$ cat config.mk
export PLATFORM = ihp-sg13g2
export DESIGN_NAME = car_dir_detector_flat
export DESIGN_NICKNAME = d
export VERILOG_FILES = /design/src/rtl/car_dir_detector_if.sv /design/src/rtl/car_dir_detector.sv /design/src/flat_wrapper.sv
export SDC_FILE = /design/constraint.sdc
export NUM_CORES = 1
export LEC_CHECK = 0
export BUFFER_PORTS_ARGS = -buffer_cell sg13g2_buf_2
export CORE_MARGIN = 18
export CORE_UTILIZATION = 53
export DETAILED_ROUTE_END_ITERATION = 7
export GPL_ROUTABILITY_DRIVEN = 0
export PLACE_DENSITY = 0.76
export SYNTH_ARGS = -nofsm -noshare
export SYNTH_HDL_FRONTEND = slang
export SYNTH_SLANG_ARGS = --single-unit
$ cat constraint.sdc
create_clock -name clk -period 0.95 [get_ports clk]
set_input_delay 0.095 -clock clk [delete_from_list [all_inputs] [get_ports clk]]
set_output_delay 0.095 -clock clk [all_outputs]
set_load 0.005 [all_outputs]
$ cat src/rtl/car_dir_detector_if.sv
// car_dir_detector_if: sensor inputs and counter-side outputs of the gate
// direction detector, bundled so the detector and its driver share one bus.
//   master : drives the raw beam sensors, observes the counter controls
//   slave  : the detector itself
interface car_dir_detector_if;
  logic sensor_a;   // raw beam A (street side), 1 = broken, asynchronous
  logic sensor_b;   // raw beam B (lot side),    1 = broken, asynchronous
  logic updown;     // 1 = entry (count up), 0 = exit (count down)
  logic count_en;   // one-cycle count strobe
  logic busy;       // sequence in progress
  logic err;        // one-cycle abort strobe

  modport master (
    output sensor_a,
    output sensor_b,
    input  updown,
    input  count_en,
    input  busy,
    input  err
  );

  modport slave (
    input  sensor_a,
    input  sensor_b,
    output updown,
    output count_en,
    output busy,
    output err
  );
endinterface

$ cat src/rtl/car_dir_detector.sv
// car_dir_detector: synchronises and debounces two in-line beam sensors
// (A street side, B lot side) and decodes the complete break sequence
// A -> AB -> B -> none (entry) or B -> AB -> A -> none (exit) into a one-cycle
// count strobe plus a held direction bit for the occupancy counter.
//
// Optional build macro CAR_DIR_TIMEOUT_EN: when defined, a sequence that
// dwells TIMEOUT cycles in any IN*/OUT* state is aborted (err pulse, no count).
// When undefined, sequence states are held indefinitely.
//
// Parameters:
//   DEBOUNCE : stable cycles before a filtered level follows (1..255)
//   TIMEOUT  : dwell limit per sequence state (timeout build only)
module car_dir_detector #(
  parameter int unsigned DEBOUNCE = 4,
  parameter int unsigned TIMEOUT  = 1000
) (
  input  logic               clk,
  input  logic               reset,
  car_dir_detector_if.slave  bus
);

  // Debounce counter runs 0..DEBOUNCE-1; the mismatch seen with the counter at
  // its last value is the DEBOUNCE-th consecutive one, so the level flips then.
  localparam logic [7:0] DB_LAST = 8'(DEBOUNCE - 1);

  // Elaboration-time parameter sanity checks.
  if ((DEBOUNCE < 1) || (DEBOUNCE > 255)) begin : g_bad_debounce
    $error("car_dir_detector: DEBOUNCE must be in 1..255");
  end
  if (TIMEOUT < 1) begin : g_bad_timeout
    $error("car_dir_detector: TIMEOUT must be at least 1");
  end

  typedef enum logic [2:0] {
    ST_IDLE  = 3'd0,
    ST_IN1   = 3'd1,
    ST_IN2   = 3'd2,
    ST_IN3   = 3'd3,
    ST_OUT1  = 3'd4,
    ST_OUT2  = 3'd5,
    ST_OUT3  = 3'd6,
    ST_ABORT = 3'd7
  } state_e;

  // ---------------------------------------------------------------------
  // Synchronisers and debounce filters
  // ---------------------------------------------------------------------
  logic       sync1_a_q, sync2_a_q, sync1_b_q, sync2_b_q;
  logic       filt_a_q, filt_b_q;
  logic [7:0] db_cnt_a_q, db_cnt_b_q;

  // Two-flop synchronisers bring the raw beams into the clk domain.
  always_ff @(posedge clk) begin
    if (reset) begin
      sync1_a_q <= 1'b0;
      sync2_a_q <= 1'b0;
      sync1_b_q <= 1'b0;
      sync2_b_q <= 1'b0;
    end else begin
      sync1_a_q <= bus.sensor_a;
      sync2_a_q <= sync1_a_q;
      sync1_b_q <= bus.sensor_b;
      sync2_b_q <= sync1_b_q;
    end
  end

  // Debounce A: filtered level follows only after DEBOUNCE stable mismatches.
  always_ff @(posedge clk) begin
    if (reset) begin
      filt_a_q   <= 1'b0;
      db_cnt_a_q <= 8'd0;
    end else if (sync2_a_q == filt_a_q) begin
      db_cnt_a_q <= 8'd0;
    end else if (db_cnt_a_q == DB_LAST) begin
      filt_a_q   <= sync2_a_q;
      db_cnt_a_q <= 8'd0;
    end else begin
      db_cnt_a_q <= db_cnt_a_q + 8'd1;
    end
  end

  // Debounce B: same filter as A.
  always_ff @(posedge clk) begin
    if (reset) begin
      filt_b_q   <= 1'b0;
      db_cnt_b_q <= 8'd0;
    end else if (sync2_b_q == filt_b_q) begin
      db_cnt_b_q <= 8'd0;
    end else if (db_cnt_b_q == DB_LAST) begin
      filt_b_q   <= sync2_b_q;
      db_cnt_b_q <= 8'd0;
    end else begin
      db_cnt_b_q <= db_cnt_b_q + 8'd1;
    end
  end

  // ---------------------------------------------------------------------
  // Direction FSM
  // ---------------------------------------------------------------------
  state_e     state_q, state_d;
  logic [1:0] ab_s;
  logic       entry_req_s, exit_req_s;

  assign ab_s = {filt_a_q, filt_b_q};

`ifdef CAR_DIR_TIMEOUT_EN
  localparam int unsigned DW_W = (TIMEOUT > 1) ? $clog2(TIMEOUT + 1) : 1;
  localparam logic [DW_W-1:0] DW_LAST = DW_W'(TIMEOUT - 1);

  logic [DW_W-1:0] dwell_q, dwell_d;
  logic            in_seq_s;

  assign in_seq_s = (state_q != ST_IDLE) && (state_q != ST_ABORT);
`endif

  // State register.
  always_ff @(posedge clk) begin
    if (reset) begin
      state_q <= ST_IDLE;
    end else begin
      state_q <= state_d;
    end
  end

  // Next-state decode of the filtered (a,b) pair; unlisted pairs that skip a
  // step of the sequence are treated as illegal and go to ABORT.
  always_comb begin
    state_d     = state_q;
    entry_req_s = 1'b0;
    exit_req_s  = 1'b0;
    case (state_q)
      ST_IDLE: begin
        case (ab_s)
          2'b10:   state_d = ST_IN1;
          2'b01:   state_d = ST_OUT1;
          2'b11:   state_d = ST_ABORT;
          default: state_d = ST_IDLE;
        endcase
      end
      ST_IN1: begin
        case (ab_s)
          2'b11:   state_d = ST_IN2;
          2'b00:   state_d = ST_IDLE;   // backed out, no count
          2'b01:   state_d = ST_ABORT;
          default: state_d = ST_IN1;
        endcase
      end
      ST_IN2: begin
        case (ab_s)
          2'b01:   state_d = ST_IN3;
          2'b10:   state_d = ST_IN1;
          2'b00:   state_d = ST_ABORT;
          default: state_d = ST_IN2;
        endcase
      end
      ST_IN3: begin
        case (ab_s)
          2'b00: begin
            state_d     = ST_IDLE;
            entry_req_s = 1'b1;
          end
          2'b11:   state_d = ST_IN2;
          2'b10:   state_d = ST_ABORT;
          default: state_d = ST_IN3;
        endcase
      end
      ST_OUT1: begin
        case (ab_s)
          2'b11:   state_d = ST_OUT2;
          2'b00:   state_d = ST_IDLE;   // backed out, no count
          2'b10:   state_d = ST_ABORT;
          default: state_d = ST_OUT1;
        endcase
      end
      ST_OUT2: begin
        case (ab_s)
          2'b10:   state_d = ST_OUT3;
          2'b01:   state_d = ST_OUT1;
          2'b00:   state_d = ST_ABORT;
          default: state_d = ST_OUT2;
        endcase
      end
      ST_OUT3: begin
        case (ab_s)
          2'b00: begin
            state_d    = ST_IDLE;
            exit_req_s = 1'b1;
          end
          2'b11:   state_d = ST_OUT2;
          2'b01:   state_d = ST_ABORT;
          default: state_d = ST_OUT3;
        endcase
      end
      ST_ABORT: begin
        if (ab_s == 2'b00) begin
          state_d = ST_IDLE;
        end else begin
          state_d = ST_ABORT;
        end
      end
      default: state_d = ST_IDLE;
    endcase
`ifdef CAR_DIR_TIMEOUT_EN
    // An expired dwell overrides whatever the sensors asked for.
    if (in_seq_s && (dwell_q == DW_LAST)) begin
      state_d     = ST_ABORT;
      entry_req_s = 1'b0;
      exit_req_s  = 1'b0;
    end else begin
      state_d     = state_d;
    end
`endif
  end

`ifdef CAR_DIR_TIMEOUT_EN
  // Dwell counter next value: restart on every state change, saturate otherwise.
  always_comb begin
    dwell_d = dwell_q;
    if (state_d != state_q) begin
      dwell_d = '0;
    end else if (dwell_q != DW_LAST) begin
      dwell_d = dwell_q + DW_W'(1);
    end else begin
      dwell_d = dwell_q;
    end
  end

  // Dwell counter register.
  always_ff @(posedge clk) begin
    if (reset) begin
      dwell_q <= '0;
    end else begin
      dwell_q <= dwell_d;
    end
  end
`endif

  // ---------------------------------------------------------------------
  // Registered outputs
  // ---------------------------------------------------------------------
  logic updown_q, count_en_q, busy_q, err_q;

  // Count strobe, held direction, busy and abort strobe, all from next state.
  always_ff @(posedge clk) begin
    if (reset) begin
      updown_q   <= 1'b1;
      count_en_q <= 1'b0;
      busy_q     <= 1'b0;
      err_q      <= 1'b0;
    end else begin
      count_en_q <= entry_req_s | exit_req_s;
      if (entry_req_s) begin
        updown_q <= 1'b1;
      end else if (exit_req_s) begin
        updown_q <= 1'b0;
      end else begin
        updown_q <= updown_q;
      end
      busy_q <= (state_d != ST_IDLE);
      err_q  <= (state_d == ST_ABORT) && (state_q != ST_ABORT);
    end
  end

  assign bus.updown   = updown_q;
  assign bus.count_en = count_en_q;
  assign bus.busy     = busy_q;
  assign bus.err      = err_q;

endmodule

$ cat src/flat_wrapper.sv
// flat-port wrapper written by rule: the top's interface ports become plain ports
module car_dir_detector_flat 
#(
  parameter int unsigned DEBOUNCE = 4,
  parameter int unsigned TIMEOUT  = 1000
)
  (clk, reset, bus_sensor_a, bus_sensor_b, bus_updown, bus_count_en, bus_busy, bus_err);
  car_dir_detector_if bus_i ();
  input  logic clk;
  input  logic reset;
  input wire logic [$bits(bus_i.sensor_a)-1:0] bus_sensor_a;
  input wire logic [$bits(bus_i.sensor_b)-1:0] bus_sensor_b;
  output wire logic [$bits(bus_i.updown)-1:0] bus_updown;
  output wire logic [$bits(bus_i.count_en)-1:0] bus_count_en;
  output wire logic [$bits(bus_i.busy)-1:0] bus_busy;
  output wire logic [$bits(bus_i.err)-1:0] bus_err;
  assign bus_i.sensor_a = bus_sensor_a;
  assign bus_i.sensor_b = bus_sensor_b;
  assign bus_updown = bus_i.updown;
  assign bus_count_en = bus_i.count_en;
  assign bus_busy = bus_i.busy;
  assign bus_err = bus_i.err;
  car_dir_detector #(.DEBOUNCE(DEBOUNCE), .TIMEOUT(TIMEOUT)) u_core (.clk(clk), .reset(reset), .bus(bus_i));
endmodule
# Yosys cells after proc, flatten, opt, wreduce, memory -nomap -nowiden
# Index checks and enable logic that the tools add are counted.
[op_classes]
n_addsub = 2
multipliers = 0
div_mod_pow = 0
magnitude_cmp = 0
eq_ne = 16
n_shift = 0
mux = 12
bitwise_logic = 3
n_reduce_logical = 9
[ops]
columns = ["cell", "count"]
rows = [
  ["$pmux 3 s3", 6],
  ["$pmux 3 s8", 1],
  ["$add 8x1->8 const B", 2],
  ["$eq 8x2->1 const B", 2],
  ["$eq 3x3->1 const B", 5],
  ["$eq 3x2->1 const B", 2],
  ["$pmux 2 s3", 1],
  ["$reduce_or 3->1", 2],
  ["$eq 2x2->1 const B", 2],
  ["$reduce_and 2->1", 2],
  ["$eq 3x1->1 const B", 1],
  ["$logic_not 3->1", 1],
  ["$mux 1", 3],
  ["$mux 3", 1],
  ["$ne 3x3->1 const B", 1],
  ["$reduce_bool 3->1", 1],
  ["$eq 1x1->1", 2],
  ["$eq 2x1->1 const B", 1],
  ["$logic_not 2->1", 1],
  ["$not 1->1", 2],
  ["$reduce_or 2->1", 1],
  ["$logic_and 1x1->1", 1],
  ["$or 1x1->1", 1],
]
[word_totals]
register_bits = 29
latch_bits = 0
ramBits = 0
romBits = 0
word_cells = 55
n_memories = 0

# Depth between registers and ports, before layout
[depth]
depth_word = 5
ltp_mapped = 6
ltp_nobuf = 5

# Least setup slack after synthesis
# Ideal clock, no wire load.
[synth_timing]
path_kind = "reg-to-reg"
from = "reg u_core.filt_a_q"
to = "reg u_core.busy_q (netlist: u_core.bus.busy)"
setup_time_ns = 0.121
arrival_ns = 0.819
path_slack_ns = 0.010
stages_incl_launch_ff = 6
n_path_buf = 1
period_less_slack_ns = 0.940
cell_sequence = "dfrbpq_1 > buf_16 > mux2_1 > a221oi_1 > a21oi_2 > or3_1"
[synth_via]
elab_chain_len = 4
word_cells_on_any_way = 14
cone_classes = "eq/ne: 3; mux: 9; reduce/logical: 2"
[synth_rtl]
columns = ["element", "line_no", "rtl"]
rows = [
  ["from (decl)", "car_dir_detector.sv:49", "logic filt_a_q, filt_b_q;"],
  ["from (signal assigned)", "car_dir_detector.sv:75", "filt_a_q <= sync2_a_q;"],
  ["$eq 2x1->1, or another cell as far along", "n/a", ""],
  ["$pmux 3 s3, or another cell as far along", "car_dir_detector.sv:184", "case (ab_s)"],
  ["$pmux 3 s8 *", "car_dir_detector.sv:131", "case (state_q)"],
  ["$reduce_bool 3->1 *", "car_dir_detector.sv:259", "busy_q <= (state_d != ST_IDLE);"],
  ["to (signal assigned)", "car_dir_detector.sv:259", ""],
  ["to (decl)", "car_dir_detector.sv:241", "logic updown_q, count_en_q, busy_q, err_q;"],
]
# Mark *: on every way between the ends. The rest lies on a longest branch, timed or not.
# A chain may end at the register's enable or synchronous reset.

# Worst setup path after layout
[layout_timing]
from = "reg u_core.state_q[0]"
to = "reg u_core.busy_q (netlist: u_core.bus.busy)"
[layout_via]
elab_chain_len = 3
word_cells_on_any_way = 10
cone_classes = "eq/ne: 7; mux: 1; reduce/logical: 2"
[layout_rtl]
columns = ["element", "line_no", "rtl"]
rows = [
  ["from (decl)", "car_dir_detector.sv:100", "state_e state_q, state_d;"],
  ["from (signal assigned)", "car_dir_detector.sv:121", "state_q <= state_d;"],
  ["$eq 3x3->1, or another cell as far along", "car_dir_detector.sv:131", ""],
  ["$pmux 3 s8 *", "car_dir_detector.sv:131", ""],
  ["$reduce_bool 3->1 *", "car_dir_detector.sv:259", ""],
]
# Marked as above.

==> flow_summary.json <==
{
  "dr.pass1.iters": 4,
  "synth.most_common_cell": "dfrbpq_1",
  "yosysWarningCount": 1,
  "finalSetupViolCount": 0,
  "area_growth_pct": 18.72,
  "grt_pass1_vias": 1059,
  "power-per-cell-area_nw_per_um2": 730.2,
  "critical_path.top_delay_family": "compound AO/OA/AOI/OAI gates",
  "antenna_found_initial": 0,
  "crit_type": "reg -> reg",
  "setup_tns_ns": 0,
  "synth_comb_area_leader": "simple AND/OR/NAND/NOR gates",
  "pin_count": 8,
  "swShare_pct": 13.34,
  "synthTopCellsByCount": "dfrbpq_1, nor2_1, xor2_1",
  "port_buffers": 7,
  "worst_hold_slack_ns": 0.03284,
  "die_x_um": 107.4,
  "cap_viol_max_count": 0,
  "finalHoldViolCount": 0,
  "pwr-share-seq_pct": 71.0,
  "synth_top_area_share_pct": 52.55,
  "fillers": 240,
  "yosys.area_share.simple_pct": 20.74,
  "synth_top_area_cell": "dfrbpq_1",
  "synthCells": 142,
  "drive_gt1_share_pct": 18.27,
  "rr_endpoint": "u_core.bus.busy$_SDFF_PP0_",
  "critical_path.cell_chain": "nor2b_2 -> mux2_1 -> a221oi_1 -> a21oi_2 -> or3_1",
  "clkTransAtPathRegs_ns": 0.03,
  "crit_path_end_kind": "flop",
  "grt_use_total_pct": 4.954,
  "finClkSkew_ns": 0.005009,
  "dp_slack_ns": -0.03446,
  "p_int_uw": 2031,
  "grt_pass1_wl_um": 5968,
  "start_kind": "flop",
  "min_delay_path_depth": 2,
  "rows": 18,
  "worst-path-max-fanout": 5,
  "cts_tree": "built",
  "taps": 0,
  "synth-xor-area-share_pct": 11.28,
  "gr-total-overflow": 0,
  "n_antenna_cell": 0,
  "min_to": "u_core.sync1_a_q$_SDFF_PP0_",
  "synth_area_sq_um": 2703,
  "vias_per_cell": 5.034,
  "drv_fanout": 0,
  "synth_area_leaders": "dfrbpq_1, xor2_1, nor2_1, xnor2_1, mux2_1",
  "ctsRootBufferMaster": "buf_4",
  "clkPwrFrac_pct": 27.1,
  "grt_max_degree": 9,
  "dp.cells": 190,
  "p_leak_uw": 0.1157,
  "htreeDepth": 3,
  "finalCritPeriodShare_pct": 97.53,
  "layout.nets": 211,
  "cts-buffers-inserted": 9,
  "synth-main-ff-cell": "dfrbpq_1",
  "synth_compound_area_share_pct": 5.366,
  "min_period_ns": 0.9266,
  "num_vias": 1047,
  "fin_cells": 208,
  "wire_per_inst_um": 17.50,
  "switchingPower_uw": 312.7,
  "vdd_drop_max_mv": 6.943,
  "worst_pin_slew_ns": 0.1715,
  "hp-class": "in -> reg",
  "chipHeight_um": 107.4,
  "min_from": "bus_sensor_a",
  "hpwl_um": 2681,
  "initialDrtViolationCount": 54,
  "drc": 0,
  "clock-sinks": 29,
  "clk_latency_ns": 0.21,
  "multiInputGateArea_sq_um": 1158,
  "rr_startpoint": "u_core.state_q[0]$_SDFF_PP0_",
  "timing.slew.headroom_pct": 93.16,
  "area.sequential_sq_um": 1432,
  "synth_seq_cells": 29,
  "required_ns": 1.04,
  "wirelength_um": 3640,
  "rsz0062_at_grt": "true",
  "start_util_pct": 55.93,
  "critPathBufInv": 0,
  "synth.distinct_cells": 30,
  "clock.fmax_ghz": 1.079,
  "clk_path_buf_depth": 2,
  "drv_slew": 0,
  "critPathSlowestCell": "dfrbpq_2",
  "synth_mux_area_share_pct": 4.027,
  "ant_nets": 0,
  "core_area_sq_um": 4834,
  "worst-r2r-cell-count": 5,
  "power_frac_comb_pct": 1.9,
  "r2r_slack_ns": 0.02,
  "seq_area_frac_synth_pct": 52.55,
  "setup_slack_ns": 0.02344,
  "die_area_sq_um": 11540,
  "critical-path-max-stage-delay_ns": 0.20,
  "status": "finished, final reports clean",
  "synth_area_per_cell_sq_um": 19.04,
  "worstPathArrival_ns": 1.02
}
==> flip-flops by register name (all words and copies together), names as in the netlist <==
register and count:
u_core.sync2_b_q 1, u_core.db_cnt_b_q 8, u_core.db_cnt_a_q 8, u_core.filt_a_q 1, u_core.bus.err 1, u_core.state_q 3
u_core.bus.busy 1, u_core.bus.count_en 1, u_core.sync1_b_q 1, u_core.sync1_a_q 1, u_core.filt_b_q 1, u_core.bus.updown 1
u_core.sync2_a_q 1
==> layout make-up <==
cell class | instances | area share, %
clock buffers | 9 | 4.070
clock inverters | 3 | 0.5088
multi-input cells | 105 | 36.07
repair buffers | 32 | 8.027
flip-flops and latches | 29 | 44.60
tie cells | 29 | 6.557
inverters | 1 | 0.1696
==> kinds of logic after synthesis <==
logic type | count (synthesis)
simple gates | 64
mux | 6
flops | 29
buf+inv | 7
xor+xnor | 21
other cells | 1
compound gates | 14
==> how the worst max path moves through the flow <==
stage / start / endpoint / slack [ns] / cells after the start
after floorplan: u_core.filt_a_q$_SDFFE_PP0P_ / u_core.bus.busy$_SDFF_PP0_ / 0.01 / 5
after global placement: u_core.filt_b_q$_SDFFE_PP0P_ / u_core.bus.busy$_SDFF_PP0_ / 0.03 / 6
after detailed placement: u_core.filt_b_q$_SDFFE_PP0P_ / u_core.db_cnt_b_q[2]$_SDFF_PP0_ / -0.03 / 5
after CTS: u_core.state_q[0]$_SDFF_PP0_ / u_core.bus.busy$_SDFF_PP0_ / 0.01 / 5
after global routing: u_core.filt_b_q$_SDFFE_PP0P_ / u_core.bus.busy$_SDFF_PP0_ / -0.05 / 6
final: u_core.state_q[0]$_SDFF_PP0_ / u_core.bus.busy$_SDFF_PP0_ / 0.02 / 5
==> per-layer routing <==
metal / GRT usage, % / vias up / wire length (um)
Metal4: 0 / 0 / 44
Metal2: 13.71 / 438 / 2253
Metal1: - / 598 / -
Metal5: 0 / - / 0
Metal3: 6.944 / 11 / 1342
==> metrics by stage <==
stage	util (%)	cell area, sq um	total power (uW)
after floorplan	-	2907	1708
after global placement	61.26	2961	1719
after detailed placement	61.26	2961	1720
after CTS	64.45	3115	2366
after global routing	66.40	3210	2427
final	66.40	3210	2344
==> cells in the final DEF, fill, tap and decap left out <==
master / instances
a22oi_1: 2
nand4_1: 2
nand2_2: 2
a21oi_1: 4
buf_1: 21
nand3_1: 5
buf_2: 10
nor2b_1: 9
a21o_1: 1
nor3_1: 2
buf_4: 10
nand2b_2: 2
xnor2_1: 8
nand3b_1: 1
nor4_1: 2
a21oi_2: 2
or3_1: 1
and4_2: 2
nor3_2: 1
dfrbpq_2: 6
a221oi_1: 1
nand2_1: 6
nor2_1: 20
and2_1: 1
xor2_1: 13
tiehi: 29
nand2b_1: 5
nor2b_2: 2
o21ai_1: 4
nor2_2: 1
dfrbpq_1: 23
inv_1: 4
mux2_1: 6
==> power groups by stage <==
| stage | combinational, uW | clock (uW) | sequential, uW |
|---|---|---|---|
| 5_1_grt | 50.1 | 714 | 1660 |
| 2_1_floorplan | 28.9 | 0 | 1680 |
| 4_1_cts | 41.1 | 662 | 1660 |
| 3_3_place_gp | 40.0 | 0 | 1680 |
| 3_5_place_dp | 40.9 | 0 | 1680 |
| 6_report | 43.7 | 636 | 1660 |
==> repair_timing <==
action / CTS / global route
endpoints found under the setup margin: 4 / 13
setup buffers: 0 / 6
pin swaps: 3 / 8
resized for setup: 4 / 14
hold buffers: 0 / 0
==> worst reg2reg max path, stage by stage, from the launching register on <==
cell and delay, ns:
dfrbpq_2 0.20, nor2b_2 0.09, mux2_1 0.11, a221oi_1 0.17, a21oi_2 0.10, or3_1 0.14
No activity file was read; power rests on OpenSTA's default activity.
